File: src/rtl/complement_sequencer.sv
// Bit-sliced 1's/2's complement engine. One 3-bit complement slice is reused
// across the word, LSB slice first, with the +1 carry propagated between cycles.
module complement_sequencer #(
    parameter int unsigned SLICES = 4
) (
    input  logic                  clk,
    input  logic                  rst_n,
    input  logic                  in_valid,
    output logic                  in_ready,
    input  logic [3*SLICES-1:0]   in_data,
    input  logic                  mode,
    output logic                  out_valid,
    input  logic                  out_ready,
    output logic [3*SLICES-1:0]   out_data,
    output logic                  out_ovf,
    output logic                  busy
);

    localparam int unsigned W    = 3 * SLICES;
    localparam int unsigned IdxW = $clog2(SLICES);

    localparam logic [IdxW-1:0] LastIdx = IdxW'(SLICES - 1);
    localparam logic [W-1:0]    MinNeg  = {1'b1, {(W-1){1'b0}}};
    localparam logic [W-1:0]    SliceMask = W'(3'b111);

    typedef enum logic [1:0] {StIdle, StRun, StDone} state_e;

    state_e          state_q, state_d;
    logic [W-1:0]    operand_q, operand_d;
    logic [W-1:0]    result_q, result_d;
    logic            mode_q, mode_d;
    logic            carry_q, carry_d;
    logic            ovf_q, ovf_d;
    logic [IdxW-1:0] idx_q, idx_d;

    logic [W-1:0]    operand_shifted;
    logic [2:0]      slice;
    logic [3:0]      sum;
    logic [31:0]     bit_pos;

    // Shared complement slice: select the current 3 bits and add the carry.
    always_comb begin
        bit_pos         = 32'(3 * idx_q);
        operand_shifted = operand_q >> bit_pos;
        slice           = operand_shifted[2:0];
        sum             = {1'b0, ~slice} + {3'b000, carry_q};
    end

    // Next-state logic for the sequencer and its datapath registers.
    always_comb begin
        state_d   = state_q;
        operand_d = operand_q;
        result_d  = result_q;
        mode_d    = mode_q;
        carry_d   = carry_q;
        ovf_d     = ovf_q;
        idx_d     = idx_q;

        unique case (state_q)
            StIdle: begin
                if (in_valid) begin
                    operand_d = in_data;
                    mode_d    = mode;
                    carry_d   = mode;
                    idx_d     = '0;
                    result_d  = '0;
                    ovf_d     = 1'b0;
                    state_d   = StRun;
                end
            end
            StRun: begin
                result_d = (result_q & ~(SliceMask << bit_pos)) | (W'(sum[2:0]) << bit_pos);
                carry_d  = sum[3];
                if (idx_q == LastIdx) begin
                    // Final carry-out is dropped; overflow only for the most-negative input.
                    ovf_d   = mode_q && (operand_q == MinNeg);
                    idx_d   = '0;
                    state_d = StDone;
                end else begin
                    idx_d = idx_q + 1'b1;
                end
            end
            StDone: begin
                if (out_ready) begin
                    state_d = StIdle;
                end
            end
            default: state_d = StIdle;
        endcase
    end

    // State and datapath registers; reset discards any word in flight.
    always_ff @(posedge clk or negedge rst_n) begin
        if (!rst_n) begin
            state_q   <= StIdle;
            operand_q <= '0;
            result_q  <= '0;
            mode_q    <= 1'b0;
            carry_q   <= 1'b0;
            ovf_q     <= 1'b0;
            idx_q     <= '0;
        end else begin
            state_q   <= state_d;
            operand_q <= operand_d;
            result_q  <= result_d;
            mode_q    <= mode_d;
            carry_q   <= carry_d;
            ovf_q     <= ovf_d;
            idx_q     <= idx_d;
        end
    end

    // Handshake outputs depend on state only.
    always_comb begin
        in_ready  = (state_q == StIdle);
        out_valid = (state_q == StDone);
        busy      = (state_q != StIdle);
        out_data  = result_q;
        out_ovf   = ovf_q;
    end

endmodule

File: config.mk
export PLATFORM = asap7
export DESIGN_NAME = complement_sequencer
export DESIGN_NICKNAME = d
export VERILOG_FILES = /design/src/rtl/complement_sequencer.sv
export SDC_FILE = /design/constraint.sdc
export NUM_CORES = 1
export LEC_CHECK = 0
export BUFFER_PORTS_ARGS = -buffer_cell BUFx2_ASAP7_75t_R
export CAP_MARGIN = 20
export CORE_MARGIN = 1
export CORE_UTILIZATION = 56
export CORNER = TC
export DETAILED_ROUTE_END_ITERATION = 16
export PLACE_DENSITY_LB_ADDON = 0.25
export SLEW_MARGIN = 10
export SYNTH_ARGS = -nofsm -noshare
export SYNTH_HDL_FRONTEND = slang
export SYNTH_SLANG_ARGS = --single-unit
File: constraint.sdc
# times in ps, capacitances in fF
create_clock -name clk -period 333 [get_ports clk]
set_clock_uncertainty 20 [all_clocks]
set_input_delay 66.6 -clock clk [delete_from_list [all_inputs] [get_ports clk]]
set_output_delay 66.6 -clock clk [all_outputs]
set_load 5 [all_outputs]
==> metrics.yaml <==
finalCriticalPeriod_ps: 313
ctsRootBufferMaster: "BUFx2"
tritoncts: "built"
final_hold_viol_count: 0
syn_inst: 164
post-cts-setup-buffers: 0
fin_util_pct: 71.7
ys.flop_type: "DFFASRHQNx1"
first_global_vias: 1534
detail_route.wirelength_um: 414
row_count: 23
synth.top_cells.by_area: "DFFASRHQNx1, AO21x1, INVx1"
drv.max_cap_violation_count: 0
outcome: "completed"
coreArea_um2: 39.9
synth-warning-count: 1
worst_setup_hold_path_clk_slew_ps: 28
max_slew.worst_pin.slew_ps: 135
io_pins: 33
globalRoutem3Util_pct: 17.1
viasPerCell: 5.96
hold_buffers: 0
yosys.cell_types.count: 24
synth.yosys.seq_area_share_pct: 50.4
synthArstFlopShare_pct: 100
numClockSinks: 31
die-area_um2: 71.4
synth_top_cell_by_area: "DFFASRHQNx1"
critical_path.endpoint_type: "flip-flop"
post_drt_wl_per_cell_um: 1.50
arrival_ps: 326
grt-busiest-layer: "M3"
fin_tns_setup_ps: 0
crit_path_cell_trace: "INVx5 > OA211x2 > OR5x1 > XOR2x2 > AO22x2"
path_delay_family: "flip-flops"
mappedNetlistArea_um2: 23.3
place_congestion: 0.478
area_growth_pct: 22.8
setup_violations: 0
syn_avg_cell_area_um2: 0.142
drt.antenna.violating_nets: 0
worstPathRequired_ps: 345
number_of_register_bits_inferred_by_synthesis: 31
timing.setup.critical_path_class: "flip-flop to flip-flop"
port-buffer-count: 32
synth_most_common_cell: "DFFASRHQNx1"
nets: 246
grt_pass1_wl_um: 693
irDropWorstVdd_mv: 6.24
numCtsBuffers: 5
slew_violations: 0
critical_path_slowest_stage_cell: "DFFASRHQNx1"
dpl.hpwl_um: 325
setup_slack_ps: 19.6
clk-insertion-delay-late_ps: 50
htree_levels: 2
p_total_uw: 649
detail_route.drc_violations: 0
antenna-diode-count: 0
globalRoute.totalOverflow: 0
ys_top_cells_by_count: "DFFASRHQNx1, INVx1, AO21x1, AND3x1, NAND2x1"
grt_setup_unrepaired: "no"
cp_max_fo: 8
detail_route.first_pass.iterations: 3
global_route.usage.total_pct: 7.98
max-clock-path-buffers: 2
timing.critical_path.slowest_cell_delay_ps: 90
leakage_power_of_the_design_nw: 18.0
die_x_um: 8.45
global_route.usage.m2_pct: 15.4
synth_top_area_share_pct: 50.4
instance_area_after_placement_um2: 27.8
p_per_area_mw_per_mm2: 22700
initial_utilization_pct: 58.4
drtIter0Drc: 27
floorplan.die.height_um: 8.45
route.vias.total: 1646
worstHoldPathType: "input pin to async pin"
max_freq_ghz: 3.19
maximum_number_of_pins_on_one_net_before_global_route_repair: 32
grtUsagem4_pct: 3.96
cp.buffers_inverters: 1
timing.final.crit_share_pct: 94.1
stdcell_area_um2: 28.6
relSlewSlack_pct: 57.9
layout_cell_share_with_drive_strength_beyond_1_pct: 31.3
place_worst_setup_slack_ps: 25.2
fill_cell_count: 229
critical_path.startpoint_type: "flip-flop"
postCtsResizedCells: 0
[through the flow]
stage	hold WS (ps)	std cells
2_1_floorplan	25.4	194
3_3_place_gp	50.5	268
3_5_place_dp	52.2	268
4_1_cts	11.5	276
5_1_grt	8.30	276
6_report	12.4	276
[placed cells by master, fill, tap and decap left out, types with 2 or more instances in the layout]
cell,n
AND4x1,3
BUFx3,3
DFFASRHQNx1,31
AND2x2,10
OA21x2,4
TIEHIx1,31
OAI21x1,7
NOR2x1,10
INVx1,24
NAND2x1,11
OR3x1,5
OA211x2,9
BUFx8,2
BUFx2,38
AO21x1,22
AND3x1,11
[report_power, final]
group / internal [mW] / switching (mW)
registers: 0.172 / 0.0417
logic: 0.166 / 0.196
clock network: 0.0381 / 0.0354
[cell type report]
| type | count | area [um^2] | area share (%) |
|---|---|---|---|
| well taps | 46 | 1.34 | 4.69 |
| inverters | 25 | 1.15 | 4.02 |
| repair buffers | 35 | 2.60 | 9.07 |
| multi-input cells | 100 | 9.64 | 33.7 |
| flip-flops and latches | 31 | 11.8 | 41.1 |
| clock buffers | 8 | 0.787 | 2.75 |
| tie cells | 31 | 1.36 | 4.74 |
[state kept, by name, indices dropped and copies added (netlist names)]
name	flops
carry_q	1
idx_q	2
mode_q	1
operand_q	12
out_data	12
out_ovf	1
state_q	2
[worst reg2reg max path, stage by stage (launching register included)]
cell,delay [ps]
DFFASRHQNx1,90
INVx5,19
OA211x2,46
OR5x1,56
XOR2x2,42
AO22x2,23
[final timing paths]
kind                                 start      endpoint  slack (ps)  depth (start not counted)
worst max-delay path              idx_q[0]   out_data[2]          20                          5
min in group clk                in_data[0]  operand_q[0]          12                          2
worst min-delay path                 rst_n    state_q[0]          12                          1
worst min register to register      mode_q        mode_q          52                          2
max in group asynchronous            rst_n  operand_q[7]         246                          1
worst max register to register    idx_q[0]   out_data[2]          20                          5
[logic make-up after synthesis]
kind of cell | after synthesis | synth area share (%)
DFF | 31 | 50.4
xor gates and xnor gates | 2 | 1.38
other | 1 | 0.188
AOI/OAI and AO/OA | 44 | 19.1
buffers and inverters | 32 | 8.07
and+or+nand+nor | 54 | 20.8
[metal layers]
metal | vias to the layer above | wire (um)
M2 | 882 | 137
M5 | 0 | 17
M4 | 20 | 42
M6 | 0 | 0
M3 | 103 | 217
M7 | - | 0
M1 | 641 | -
Note: power is estimated with default switching activity, not from simulation.
